This run uses the IHP SG13G2 PDK with a modified .lib file. The gates' delay, capacitance and power values were changed, so the results differ from those of the original IHP SG13G2. The other PDK files (.lef, .gds, wire RC) are unchanged.

`src/rtl/sap1_pkg.sv`:
```
// Shared SAP-1 definitions: datapath widths common to MAR, PC, IR and the
// W bus, plus the programming-controller state encoding.
package sap1_pkg;

  localparam int ADDR_W = 4;
  localparam int DATA_W = 8;

  typedef enum logic [1:0] {
    S_RUN  = 2'd0,
    S_PROG = 2'd1,
    S_FULL = 2'd2
  } state_e;

endpackage

```
`src/rtl/sap1_prog_ctrl.sv`:
```
// Programming controller for the SAP-1 RAM: mode FSM plus the sequential
// fill-address counter.
//   clk, clr_n      clock, async active-low reset
//   prog            1 = programming mode requested
//   prog_valid      programming byte present
//   we, waddr       memory write strobe and address
//   prog_ready      byte accepted this cycle when prog_valid is high
//   prog_addr       address of the next accepted byte
//   prog_done       all words written this session
//   run             run mode (reads allowed)
module sap1_prog_ctrl
  import sap1_pkg::*;
#(
  parameter int ADDR_W = sap1_pkg::ADDR_W
) (
  input  logic              clk,
  input  logic              clr_n,
  input  logic              prog,
  input  logic              prog_valid,
  output logic              we,
  output logic [ADDR_W-1:0] waddr,
  output logic              prog_ready,
  output logic [ADDR_W-1:0] prog_addr,
  output logic              prog_done,
  output logic              run
);

  localparam logic [ADDR_W-1:0] LAST = ADDR_W'((2**ADDR_W) - 1);

  state_e            state_q, state_d;
  logic [ADDR_W-1:0] addr_q, addr_d;
  logic              beat;

  // Dropping prog wins over a simultaneous handshake: no write that cycle.
  assign beat = (state_q == S_PROG) && prog && prog_valid;

  always_ff @(posedge clk or negedge clr_n) begin
    if (!clr_n) begin
      state_q <= S_RUN;
      addr_q  <= '0;
    end else begin
      state_q <= state_d;
      addr_q  <= addr_d;
    end
  end

  always_comb begin
    state_d = state_q;
    addr_d  = addr_q;
    case (state_q)
      S_RUN: begin
        if (prog) begin
          state_d = S_PROG;
          addr_d  = '0;
        end
      end
      S_PROG: begin
        if (!prog) begin
          state_d = S_RUN;
          addr_d  = '0;
        end else if (prog_valid) begin
          // Counter wraps to 0 naturally as the last word is written.
          addr_d = addr_q + 1'b1;
          if (addr_q == LAST) state_d = S_FULL;
        end
      end
      S_FULL: begin
        if (!prog) begin
          state_d = S_RUN;
          addr_d  = '0;
        end
      end
      default: begin
        state_d = S_RUN;
        addr_d  = '0;
      end
    endcase
  end

  always_comb begin
    we         = beat;
    waddr      = addr_q;
    prog_addr  = addr_q;
    prog_ready = (state_q == S_PROG);
    prog_done  = (state_q == S_FULL);
    run        = (state_q == S_RUN);
  end

endmodule

```
`src/rtl/sap1_ram16x8.sv`:
```
// SAP-1 16x8 program/data memory. Run mode: combinational read of the word
// addressed by the MAR onto the W bus when ce_n is low. Programming mode:
// valid/ready byte stream fills memory sequentially from address 0.
//   clk, clr_n            clock, async active-low reset (clears memory)
//   prog                  1 = programming mode
//   mar_q                 MAR address
//   ce_n                  active-low RAM-to-bus enable
//   prog_valid/prog_data  programming byte stream
//   prog_ready/prog_addr  acceptance and next write address
//   prog_done             memory filled this session
//   bus_out/bus_oe        read data toward the W bus (0 when not driving)
module sap1_ram16x8
  import sap1_pkg::*;
#(
  parameter int ADDR_W = sap1_pkg::ADDR_W,
  parameter int DATA_W = sap1_pkg::DATA_W
) (
  input  logic              clk,
  input  logic              clr_n,
  input  logic              prog,
  input  logic [ADDR_W-1:0] mar_q,
  input  logic              ce_n,
  input  logic              prog_valid,
  input  logic [DATA_W-1:0] prog_data,
  output logic              prog_ready,
  output logic [ADDR_W-1:0] prog_addr,
  output logic              prog_done,
  output logic [DATA_W-1:0] bus_out,
  output logic              bus_oe
);

  localparam int DEPTH = 2**ADDR_W;

  logic [DEPTH-1:0][DATA_W-1:0] mem;
  logic                         we, run;
  logic [ADDR_W-1:0]            waddr;

  sap1_prog_ctrl #(.ADDR_W(ADDR_W)) u_ctrl (
    .clk        (clk),
    .clr_n      (clr_n),
    .prog       (prog),
    .prog_valid (prog_valid),
    .we         (we),
    .waddr      (waddr),
    .prog_ready (prog_ready),
    .prog_addr  (prog_addr),
    .prog_done  (prog_done),
    .run        (run)
  );

  always_ff @(posedge clk or negedge clr_n) begin
    if (!clr_n) begin
      mem <= '0;
    end else if (we) begin
      mem[waddr] <= prog_data;
    end
  end

  // The FSM sits in S_RUN during reset, so clr_n gates the enable to keep
  // the bus released while reset is held.
  always_comb begin
    bus_oe  = run && !ce_n && clr_n;
    bus_out = bus_oe ? mem[mar_q] : '0;
  end

endmodule

```
`config.mk`:
```
export PLATFORM = ihp-sg13g2
export DESIGN_NAME = sap1_ram16x8
export DESIGN_NICKNAME = d
export VERILOG_FILES = /design/src/rtl/sap1_pkg.sv /design/src/rtl/sap1_prog_ctrl.sv /design/src/rtl/sap1_ram16x8.sv
export SDC_FILE = /design/constraint.sdc
export NUM_CORES = 1
export LEC_CHECK = 0
export ABC_AREA = 0
export BUFFER_PORTS_ARGS = -buffer_cell sg13g2_buf_1
export CORE_UTILIZATION = 55
export DETAILED_ROUTE_END_ITERATION = 7
export LIB_FILES = /design/modified/sg13g2_stdcell_typ_1p20V_25C.lib
export PLACE_DENSITY = 0.75
export SLEW_MARGIN = 40
export SYNTH_ARGS = -nofsm -noshare
export SYNTH_HDL_FRONTEND = slang
export SYNTH_SLANG_ARGS = --single-unit
```
`constraint.sdc`:
```
create_clock -name clk -period 1.05 [get_ports clk]
set_input_delay 0.105 -clock clk [delete_from_list [all_inputs] [get_ports clk]]
set_output_delay 0.105 -clock clk [all_outputs]
set_load 0.1 [all_outputs]
```
`ihp-sg13g2_excerpts/config.mk`:
```
# Excerpt of ihp-sg13g2/config.mk
# A value set with ?= is a default, which the design's own settings replace.
export DONT_USE_CELLS += \
sg13g2_lgcp_1 \
sg13g2_sighold \
sg13g2_slgcp_1 \
sg13g2_dfrbp_2
export MIN_ROUTING_LAYER    ?= Metal2
export MAX_ROUTING_LAYER    ?= Metal5
```
`ihp-sg13g2_excerpts/tech.lef`:
```
# Excerpt of ihp-sg13g2/lef/sg13g2_tech.lef
LAYER Metal1
  TYPE ROUTING ;
  DIRECTION HORIZONTAL ;
  PITCH 0.42 ;
  WIDTH 0.16 ;
END Metal1
LAYER Metal2
  TYPE ROUTING ;
  DIRECTION VERTICAL ;
  PITCH 0.48 ;
  WIDTH 0.20 ;
END Metal2
LAYER Metal3
  TYPE ROUTING ;
  DIRECTION HORIZONTAL ;
  PITCH 0.42 ;
  WIDTH 0.20 ;
END Metal3
LAYER Metal4
  TYPE ROUTING ;
  DIRECTION VERTICAL ;
  PITCH 0.48 ;
  WIDTH 0.20 ;
END Metal4
LAYER Metal5
  TYPE ROUTING ;
  DIRECTION HORIZONTAL ;
  PITCH 0.42 ;
  WIDTH 0.20 ;
END Metal5
# Excerpt of ihp-sg13g2/lef/sg13g2_stdcell.lef
SITE CoreSite
  CLASS CORE ;
  SIZE 0.48 BY 3.78 ;
END CoreSite
```
`ihp-sg13g2_excerpts/setRC.tcl`:
```
# Excerpt of ihp-sg13g2/setRC.tcl
# Resistance in kohm and capacitance in pF, per um of wire. Final timing uses extracted values instead.
set_layer_rc -layer Metal2 -resistance 2.53519E-03 -capacitance 1.69121E-04
set_layer_rc -layer Metal3 -resistance 1.54329E-03 -capacitance 1.82832E-04
set_layer_rc -layer Metal4 -resistance 6.31424E-04 -capacitance 1.66454E-04
set_layer_rc -layer Metal5 -resistance 6.84051E-04 -capacitance 8.57431E-05
set_wire_rc -signal -resistance 2.07259E-03 -capacitance 1.73072E-04
set_wire_rc -clock -resistance 2.48603E-03 -capacitance 1.44812E-04
```
`ihp-sg13g2_excerpts/modified/cells.lib`:
```
/* modified .lib (not the original values) */
/* An excerpt, not the whole library; the values are the modified ones that the flow read. It holds,
   for a selection of cell families, the type with the most total area after synthesis. It also
   covers part of the worst setup path after layout. Some of that path's arcs have their delay
   table, with only the index points near the path's slews and loads. Further tables are examples,
   with their first few index points only. Other cells, attributes and tables are omitted. */
/* /design/modified/sg13g2_stdcell_typ_1p20V_25C.lib (modified) */
library (sg13g2_stdcell_typ_1p20V_25C) {
  delay_model : table_lookup;
  capacitive_load_unit (1,pf);
  leakage_power_unit : "1pW";
  time_unit : "1ns";
  voltage_unit : "1V";
  nom_voltage : 1.2;
  power_lut_template (POWER_7x7ds1) {
    variable_1 : input_transition_time;
    variable_2 : total_output_net_capacitance;
  }
  lu_table_template (TIMING_DELAY_7x7ds1) {
    variable_1 : input_net_transition;
    variable_2 : total_output_net_capacitance;
  }
  power_lut_template (passive_POWER_7x1ds1) {
    variable_1 : input_transition_time;
  }
  cell (sg13g2_a22oi_1) {
    area : 10.8486;
    cell_leakage_power : 91.6509;
    pin (Y) {
      direction : "output";
      function : "!((A1*A2)+(B1*B2))";
      timing () {
        related_pin : "A1";
        timing_sense : negative_unate;
        timing_type : combinational;
        cell_rise (TIMING_DELAY_7x7ds1) {
          index_1 ("0.0186, 0.0966, 0.174");
          index_2 ("0.001, 0.0234");
          values ( \
            "0.0659719, 0.226371", \
            "0.100074, 0.267004", \
            "0.120354, 0.300826" \
          );
        }
      }
    }
    pin (A1) {
      direction : "input";
      capacitance : 0.00307257;
      rise_capacitance : 0.00304976;
      fall_capacitance : 0.00309538;
    }
    pin (A2) {
      direction : "input";
      capacitance : 0.00306473;
      rise_capacitance : 0.00311559;
      fall_capacitance : 0.00301389;
    }
    pin (B1) {
      direction : "input";
      capacitance : 0.00300749;
      rise_capacitance : 0.0031433;
      fall_capacitance : 0.00287169;
    }
    pin (B2) {
      direction : "input";
      capacitance : 0.00298524;
      rise_capacitance : 0.003048;
      fall_capacitance : 0.00292248;
    }
  }
  cell (sg13g2_and2_1) {
    area : 9.072;
    cell_leakage_power : 97.7031;
    pin (X) {
      direction : "output";
      function : "(A*B)";
      timing () {
        related_pin : "A";
        timing_sense : positive_unate;
        timing_type : combinational;
        cell_rise (TIMING_DELAY_7x7ds1) {
          index_1 ("0.0186, 0.0966, 0.174");
          index_2 ("0.001, 0.0234");
          values ( \
            "0.0616567, 0.125626", \
            "0.0915931, 0.156468", \
            "0.111238, 0.176881" \
          );
        }
      }
    }
    pin (A) {
      direction : "input";
      capacitance : 0.00205947;
      rise_capacitance : 0.00206094;
      fall_capacitance : 0.002058;
    }
    pin (B) {
      direction : "input";
      capacitance : 0.00205426;
      rise_capacitance : 0.0020975;
      fall_capacitance : 0.00201102;
    }
  }
  cell (sg13g2_buf_8) {
    area : 23.5872;
    cell_leakage_power : 464.102;
    pin (X) {
      direction : "output";
      function : "A";
      timing () {
        related_pin : "A";
        timing_sense : positive_unate;
        timing_type : combinational;
        cell_rise (TIMING_DELAY_7x7ds1) {
          index_1 ("0.0186, 0.0966, 0.174");
          index_2 ("0.001, 0.1872");
          values ( \
            "0.0446963, 0.102969", \
            "0.0749428, 0.134156", \
            "0.0946208, 0.155405" \
          );
        }
      }
      internal_power () {
        related_pin : "A";
        rise_power (POWER_7x7ds1) {
          index_1 ("0.0186, 0.0966");
          index_2 ("0.001, 0.1872, 0.312");
          values ( \
            "0.0269414, 0.0300226, 0.0301785", \
            "0.0264107, 0.0285428, 0.02928" \
          );
        }
      }
    }
    pin (A) {
      direction : "input";
      capacitance : 0.00796618;
      rise_capacitance : 0.00809923;
      fall_capacitance : 0.00783313;
    }
  }
  cell (sg13g2_dfrbpq_1) {
    area : 48.9888;
    cell_leakage_power : 393.097;
    pin (Q) {
      direction : "output";
      function : "IQ";
    }
    pin (CLK) {
      direction : "input";
      capacitance : 0.00207726;
      rise_capacitance : 0.00222701;
      fall_capacitance : 0.00190255;
      internal_power () {
        rise_power (passive_POWER_7x1ds1) {
          index_1 ("0.0186, 0.0966");
          values ( \
            "0.0135876, 0.0131124" \
          );
        }
      }
    }
    pin (D) {
      direction : "input";
      capacitance : 0.00106471;
      rise_capacitance : 0.00105715;
      fall_capacitance : 0.00107229;
    }
    pin (RESET_B) {
      direction : "input";
      capacitance : 0.00381499;
      rise_capacitance : 0.00382244;
      fall_capacitance : 0.00380879;
    }
    ff (IQ,IQN) {
      clear : "RESET_B'";
      clocked_on : "CLK";
      next_state : "D";
    }
  }
  cell (sg13g2_dfrbpq_2) {
    area : 50.8032;
    pin (Q) {
      direction : "output";
      function : "IQ";
      timing () {
        related_pin : "CLK";
        timing_sense : non_unate;
        timing_type : rising_edge;
        cell_fall (TIMING_DELAY_7x7ds1) {
          index_1 ("0.0186, 0.0966");
          index_2 ("0.001, 0.0468");
          values ( \
            "0.198487, 0.272711", \
            "0.243204, 0.317342" \
          );
        }
      }
    }
    pin (CLK) {
      direction : "input";
      capacitance : 0.00208429;
      rise_capacitance : 0.0022343;
      fall_capacitance : 0.00190928;
    }
    pin (D) {
      direction : "input";
      capacitance : 0.00106746;
      rise_capacitance : 0.00106;
      fall_capacitance : 0.00107493;
    }
    pin (RESET_B) {
      direction : "input";
      capacitance : 0.00384804;
      rise_capacitance : 0.00385581;
      fall_capacitance : 0.00384157;
    }
    ff (IQ,IQN) {
      clear : "RESET_B'";
      clocked_on : "CLK";
      next_state : "D";
    }
  }
  cell (sg13g2_inv_1) {
    area : 5.4432;
    cell_leakage_power : 42.2121;
    pin (Y) {
      direction : "output";
      function : "!(A)";
      timing () {
        related_pin : "A";
        timing_sense : negative_unate;
        timing_type : combinational;
        cell_rise (TIMING_DELAY_7x7ds1) {
          index_1 ("0.0186, 0.0966, 0.174");
          index_2 ("0.001, 0.0234, 0.039");
          values ( \
            "0.0205647, 0.0848969, 0.128137", \
            "0.0398334, 0.127379, 0.172342", \
            "0.0494593, 0.16103, 0.211237" \
          );
        }
      }
    }
    pin (A) {
      direction : "input";
      capacitance : 0.00229396;
      rise_capacitance : 0.00233536;
      fall_capacitance : 0.00225257;
    }
  }
  cell (sg13g2_mux2_1) {
    area : 18.144;
    cell_leakage_power : 157.657;
    pin (X) {
      direction : "output";
      function : "(!S*A0)+(S*A1)";
      timing () {
        related_pin : "A0";
        timing_sense : positive_unate;
        timing_type : combinational;
        cell_rise (TIMING_DELAY_7x7ds1) {
          index_1 ("0.0186, 0.0966");
          index_2 ("0.001, 0.0234");
          values ( \
            "0.0777625, 0.147273", \
            "0.112718, 0.182556" \
          );
        }
      }
      internal_power () {
        related_pin : "S";
        rise_power (POWER_7x7ds1) {
          index_1 ("0.0186, 0.0966, 0.174");
          index_2 ("0.001, 0.0234");
          values ( \
            "0.00780602, 0.00813334", \
            "0.00772747, 0.00803819", \
            "0.00770064, 0.00795047" \
          );
        }
      }
    }
    pin (A0) {
      direction : "input";
      capacitance : 0.00241908;
      rise_capacitance : 0.00245602;
      fall_capacitance : 0.00238213;
    }
    pin (A1) {
      direction : "input";
      capacitance : 0.00250961;
      rise_capacitance : 0.0025464;
      fall_capacitance : 0.00247282;
    }
    pin (S) {
      direction : "input";
      capacitance : 0.00439377;
      rise_capacitance : 0.00443403;
      fall_capacitance : 0.00435351;
    }
  }
  cell (sg13g2_nand2b_1) {
    area : 9.072;
    cell_leakage_power : 162.059;
    pin (Y) {
      direction : "output";
      function : "!(!A_N*B)";
    }
    pin (A_N) {
      direction : "input";
      capacitance : 0.00206281;
      rise_capacitance : 0.00209033;
      fall_capacitance : 0.00203528;
    }
    pin (B) {
      direction : "input";
      capacitance : 0.00278334;
      rise_capacitance : 0.00289221;
      fall_capacitance : 0.00267448;
    }
  }
  cell (sg13g2_nand4_1) {
    area : 10.8864;
    pin (Y) {
      direction : "output";
      function : "!(A*B*C*D)";
      timing () {
        related_pin : "B";
        timing_sense : negative_unate;
        timing_type : combinational;
        cell_fall (TIMING_DELAY_7x7ds1) {
          index_1 ("0.0186, 0.0966");
          index_2 ("0.001, 0.0234, 0.039");
          values ( \
            "0.0512807, 0.179423, 0.267503", \
            "0.0699152, 0.202482, 0.290994" \
          );
        }
      }
    }
    pin (A) {
      direction : "input";
      capacitance : 0.00264135;
      rise_capacitance : 0.00267027;
      fall_capacitance : 0.00261241;
    }
    pin (B) {
      direction : "input";
      capacitance : 0.00276951;
      rise_capacitance : 0.00285842;
      fall_capacitance : 0.00268059;
    }
    pin (C) {
      direction : "input";
      capacitance : 0.00278674;
      rise_capacitance : 0.00288735;
      fall_capacitance : 0.00268614;
    }
    pin (D) {
      direction : "input";
      capacitance : 0.00275939;
      rise_capacitance : 0.00287157;
      fall_capacitance : 0.00264723;
    }
  }
  cell (sg13g2_nor2_1) {
    area : 7.2576;
    cell_leakage_power : 92.8743;
    pin (Y) {
      direction : "output";
      function : "!(A+B)";
    }
    pin (A) {
      direction : "input";
      capacitance : 0.00228051;
      rise_capacitance : 0.00225914;
      fall_capacitance : 0.00230189;
    }
    pin (B) {
      direction : "input";
      capacitance : 0.00218929;
      rise_capacitance : 0.00224458;
      fall_capacitance : 0.00213401;
    }
  }
  cell (sg13g2_nor2_2) {
    area : 10.8864;
    pin (Y) {
      direction : "output";
      function : "!(A+B)";
      timing () {
        related_pin : "B";
        timing_sense : negative_unate;
        timing_type : combinational;
        cell_rise (TIMING_DELAY_7x7ds1) {
          index_1 ("0.0186, 0.0966");
          index_2 ("0.001, 0.0234");
          values ( \
            "0.021432, 0.0685289", \
            "0.0355936, 0.091937" \
          );
        }
      }
    }
    pin (A) {
      direction : "input";
      capacitance : 0.00435249;
      rise_capacitance : 0.0043182;
      fall_capacitance : 0.00438678;
    }
    pin (B) {
      direction : "input";
      capacitance : 0.00420324;
      rise_capacitance : 0.00431334;
      fall_capacitance : 0.00409313;
    }
  }
  cell (sg13g2_o21ai_1) {
    area : 9.072;
    cell_leakage_power : 149.435;
    pin (Y) {
      direction : "output";
      function : "!((A1+A2)*B1)";
      timing () {
        related_pin : "A2";
        timing_sense : negative_unate;
        timing_type : combinational;
        cell_rise (TIMING_DELAY_7x7ds1) {
          index_1 ("0.0186, 0.0966");
          index_2 ("0.001, 0.0234");
          values ( \
            "0.0549748, 0.203382", \
            "0.0826236, 0.236872" \
          );
        }
      }
    }
    pin (A1) {
      direction : "input";
      capacitance : 0.0032704;
      rise_capacitance : 0.00336025;
      fall_capacitance : 0.00318055;
    }
    pin (A2) {
      direction : "input";
      capacitance : 0.00324038;
      rise_capacitance : 0.00342171;
      fall_capacitance : 0.00305905;
    }
    pin (B1) {
      direction : "input";
      capacitance : 0.00311334;
      rise_capacitance : 0.00320063;
      fall_capacitance : 0.00302605;
    }
  }
  cell (sg13g2_or2_2) {
    area : 10.8864;
    pin (X) {
      direction : "output";
      function : "(A+B)";
      timing () {
        related_pin : "A";
        timing_sense : positive_unate;
        timing_type : combinational;
        cell_fall (TIMING_DELAY_7x7ds1) {
          index_1 ("0.0186, 0.0966");
          index_2 ("0.001, 0.0468");
          values ( \
            "0.114541, 0.189067", \
            "0.143664, 0.218686" \
          );
        }
      }
    }
    pin (A) {
      direction : "input";
      capacitance : 0.00250521;
      rise_capacitance : 0.00249326;
      fall_capacitance : 0.00251718;
    }
    pin (B) {
      direction : "input";
      capacitance : 0.0023293;
      rise_capacitance : 0.00238275;
      fall_capacitance : 0.00227584;
    }
  }
  cell (sg13g2_or3_1) {
    area : 12.7008;
    cell_leakage_power : 91.4423;
    pin (X) {
      direction : "output";
      function : "(A+B+C)";
    }
    pin (A) {
      direction : "input";
      capacitance : 0.00264611;
      rise_capacitance : 0.00265691;
      fall_capacitance : 0.00263533;
    }
    pin (B) {
      direction : "input";
      capacitance : 0.00257818;
      rise_capacitance : 0.00261567;
      fall_capacitance : 0.0025407;
    }
    pin (C) {
      direction : "input";
      capacitance : 0.00245114;
      rise_capacitance : 0.00254938;
      fall_capacitance : 0.00235292;
    }
  }
  cell (sg13g2_xnor2_1) {
    area : 14.5152;
    cell_leakage_power : 245.406;
    pin (Y) {
      direction : "output";
      function : "!(A^B)";
      timing () {
        related_pin : "A";
        timing_sense : non_unate;
        timing_type : combinational;
        cell_rise (TIMING_DELAY_7x7ds1) {
          index_1 ("0.0186, 0.0966");
          index_2 ("0.001, 0.0234");
          values ( \
            "0.0391652, 0.134219", \
            "0.0589952, 0.15738" \
          );
        }
      }
    }
    pin (A) {
      direction : "input";
      capacitance : 0.00494718;
      rise_capacitance : 0.00497638;
      fall_capacitance : 0.00491797;
    }
    pin (B) {
      direction : "input";
      capacitance : 0.00447771;
      rise_capacitance : 0.00449646;
      fall_capacitance : 0.00445897;
    }
  }
}
```
The following results are with the modified .lib, not the original.
# Cells and area after synthesis, for the excerpt's cell types
# synth_cells_by_type
cell_type	n	area_um2
dfrbpq_1	134	6564.5
mux2_1	135	2449.4
buf_8	16	377.4
o21ai_1	18	163.3
nand2b_1	12	108.9
nand4_1	9	98.0
a22oi_1	5	54.2
nor2_1	7	50.8
inv_1	6	32.7
or3_1	2	25.4
nor2_2	2	21.8
and2_1	2	18.1
xnor2_1	1	14.5
other types (19)	117	2004.9
all cells	466	11983.9

# Worst setup path after layout, arc by arc
# With extracted wires. A load is pins plus wire; the timer also models wire resistance, so a delay can differ from the table's value at that load.
# layout_launch
kind	register to output
launch_clock_arrival_ns	0.2719
# layout_arcs
cell_type	arc	edges	wire_delay_in_ns	input_transition_ns	fanout	load_cap_pF	cell_delay_ns
dfrbpq_2	CLK -> Q	rise -> fall	0.0000	0.0204	2	0.0061	0.2078
or2_2	A -> X	fall -> fall	0.0000	0.0286	2	0.0233	0.1544
nor2_2	B -> Y	fall -> rise	0.0004	0.0589	2	0.0185	0.0691
buf_2	A -> X	rise -> rise	0.0004	0.0664	2	0.0134	0.0784
buf_8	A -> X	rise -> rise	0.0001	0.0314	3	0.0256	0.0573
nand4_1	B -> Y	rise -> fall	0.0004	0.0209	1	0.0053	0.0765
o21ai_1	A2 -> Y	fall -> rise	0.0000	0.0744	1	0.0096	0.1336
buf_8	A -> X	rise -> rise	0.0001	0.1229	1	0.1029	0.1133
# layout_capture
t_arrival_ns	1.1654
t_required_ns	0.9450
setup_slack_ns	-0.2204

The following results are with the modified .lib, not the original.
==> reports/results.ini <==
[timing]
finalSetupViolCount = 9
grt_setup_unrepaired = true
hold_viol = 0
fin_crit_sh_pct = 121
maxSlewHeadroom_pct = 92.3
worst_slack_ns = -0.220
maxSlewViolCount = 0
worst_slew_pin_slew_ns = 0.193
finalClockSkew_ns = 0.00399
whs_ns = 0.0726
min_period_ns = 1.27
tns_ns = -1.57
drv_fanout = 1
fmaxAchievable_ghz = 0.787

[drt]
route.detailed.drc = 0
wl_per_cell_um = 35.7
avgViaCountPerCell = 6.82
firstDrtPassIters = 4
drt_wl_total_um = 21900
drt_iter0_drc = 247
vias = 4175
antenna_left = 0

[synth]
synth_ff_type = dfrbpq_1
postSynthCellCount = 466
synth-warning-count = 1
synth_cell_types = 32
synth_area_sq_mm = 0.0120
ys_ff_latch = 134
syn-num-nets = 483
syn_avg_cell_area_sq_um = 25.7
yosysSeqAreaShare_pct = 54.8

[cts]
cts_htree_levels = 5
cts_buffer_depth = 3
clockRootBuffer = buf_8
clock_sinks = 134
tritoncts = done
worstSkewPairLatency_ns = 0.27
path_clk_slew_ns = 0.02
cts_buffers = 49

[grt]
antenna_found_initial = 0
grt_usage_pct = 9.02
grt_pass1_vias = 4603
overflow = 0
grt_max_degree = 17
grt_pass1_wl_um = 33700

[layout]
layout_commonest_cell = mux2_1
layout_common_cells = mux2_1, dfrbpq_1, buf_1
antennaDiodeCount = 0
area_growth_pct = 22.1
fin_area_sq_mm = 0.0146
drive_gt1_share_pct = 25.7
fin_nets = 625

[power]
power.density_mw_per_mm2 = 1000
vdd_drop_max_mv = 6.38
power.leakage_nw = 445

[placement]
place_hpwl_um = 14900
placed_cell_area_sq_mm = 0.0126
port_buffers = 31
gp_congestion = 0.475

[die]
n_tap_cell = 0
dieArea_sq_mm = 0.0333
core_sq_mm = 0.0211
ios = 32
initial_core_util_pct = 56.8
fp.dieH_um = 183
rows = 38
fp.dieW_um = 183

[setup_path]
cp-start-kind = flip-flop
cp.required_ns = 0.94
crit_fanout = 3
end_kind = primary output
arrival_ns = 1.17
critPathKind = reg2out

[status]
failed_checks = fanout limit, setup timing
status = finished with violations

[flow_run]
max-cap-violations = 0

[min_path]
hp-class = in2reg

## worst max-delay path, cell delays in order (launching register included)
cell and delay [ns]:
dfrbpq_2 0.21, or2_2 0.15, nor2_2 0.07, buf_2 0.08, buf_8 0.06, nand4_1 0.08, o21ai_1 0.13, buf_8 0.11
## synth_stat cells, drive strengths merged (2+ instances only)
cell / n / area [sq um]
nand2b: 15 / 152
nand3: 7 / 63.5
inv: 8 / 47.2
nand2: 17 / 149
nor3: 5 / 52.6
nor2: 9 / 72.6
a21oi: 3 / 27.2
o21ai: 18 / 163
nand4: 9 / 98.0
mux2: 135 / 2450
and2: 2 / 18.1
or3: 2 / 25.4
nand3b: 2 / 25.4
a22oi: 5 / 54.2
nor4: 4 / 65.3
dfrbpq: 134 / 6560
mux4: 30 / 1140
or2: 2 / 18.1
buf: 52 / 717
nor2b: 4 / 36.3
## cell families after synthesis
group | Yosys count | share of synthesized area (%)
mux | 165 | 30.0
xor+xnor | 1 | 0.121
simple gates | 80 | 6.71
flops | 134 | 54.8
buf+inv | 60 | 6.37
compound gates | 26 | 2.04
## sequential cells by signal, indices dropped and copies added, names as in the netlist
name and cells:
u_ctrl.prog_addr 4, u_ctrl.state_q 2, mem 128
## what timing repair did
action	in CTS	in global routing
hold buffers	0	0
pin swaps	13	10
setup buffers	15	9
setup endpoints to repair	30	109
gates resized for setup	19	30
endpoints found under the hold margin	0	0
## cell type report
class	count	area, sq um
Multi-Input combinational cell	272	4720
Timing Repair Buffer	143	1730
Clock buffer	55	1550
Fill cell	804	6470
Inverter	8	52.6
Sequential cell	134	6580
## metrics by stage
step | setup slack, ns | std cells | power (mW) | utilization, %
2_1_floorplan | -0.263 | 466 | 9.51 | -
3_3_place_gp | 0.00738 | 535 | 9.70 | 59.6
3_5_place_dp | -0.0329 | 535 | 9.72 | 59.6
4_1_cts | -0.214 | 604 | 14.7 | 68.0
5_1_grt | -0.271 | 612 | 15.1 | 69.3
6_report | -0.220 | 612 | 14.7 | 69.3
## report_power, final
part           switching (mW)  internal (mW)  total (mW)
Clock                    1.64           3.32        4.97
Sequential             0.0865           8.94        9.03
Combinational           0.329          0.349       0.678
Total                    2.06           12.6        14.7
## final timing paths
| kind | start | to | slack, ns | cells after the start |
|---|---|---|---|---|
| worst max-delay path | u_ctrl.state_q[1] | bus_out[3] | -0.22 | 7 |
| worst min-delay path | prog | u_ctrl.prog_addr[0] | 0.07 | 4 |
| worst max register to register | u_ctrl.state_q[1] | mem[56] | 0.01 | 8 |
| worst min register to register | mem[77] | mem[77] | 0.35 | 1 |
| max in group asynchronous | clr_n | mem[51] | 0.42 | 5 |
| min in group asynchronous | clr_n | u_ctrl.state_q[1] | 0.17 | 2 |
## metal layers
layer   routed length (um)  track usage (%)  vias to the layer above  share of wire (%)
Metal5                   0                0                        -                  0
Metal4                 698            0.242                        0                3.2
Metal3                9630             14.5                       81                 44
Metal2               11500             22.3                     1970                 53
Metal1                   -                -                     2124                  -
Note: power is estimated with default switching activity, not from simulation.
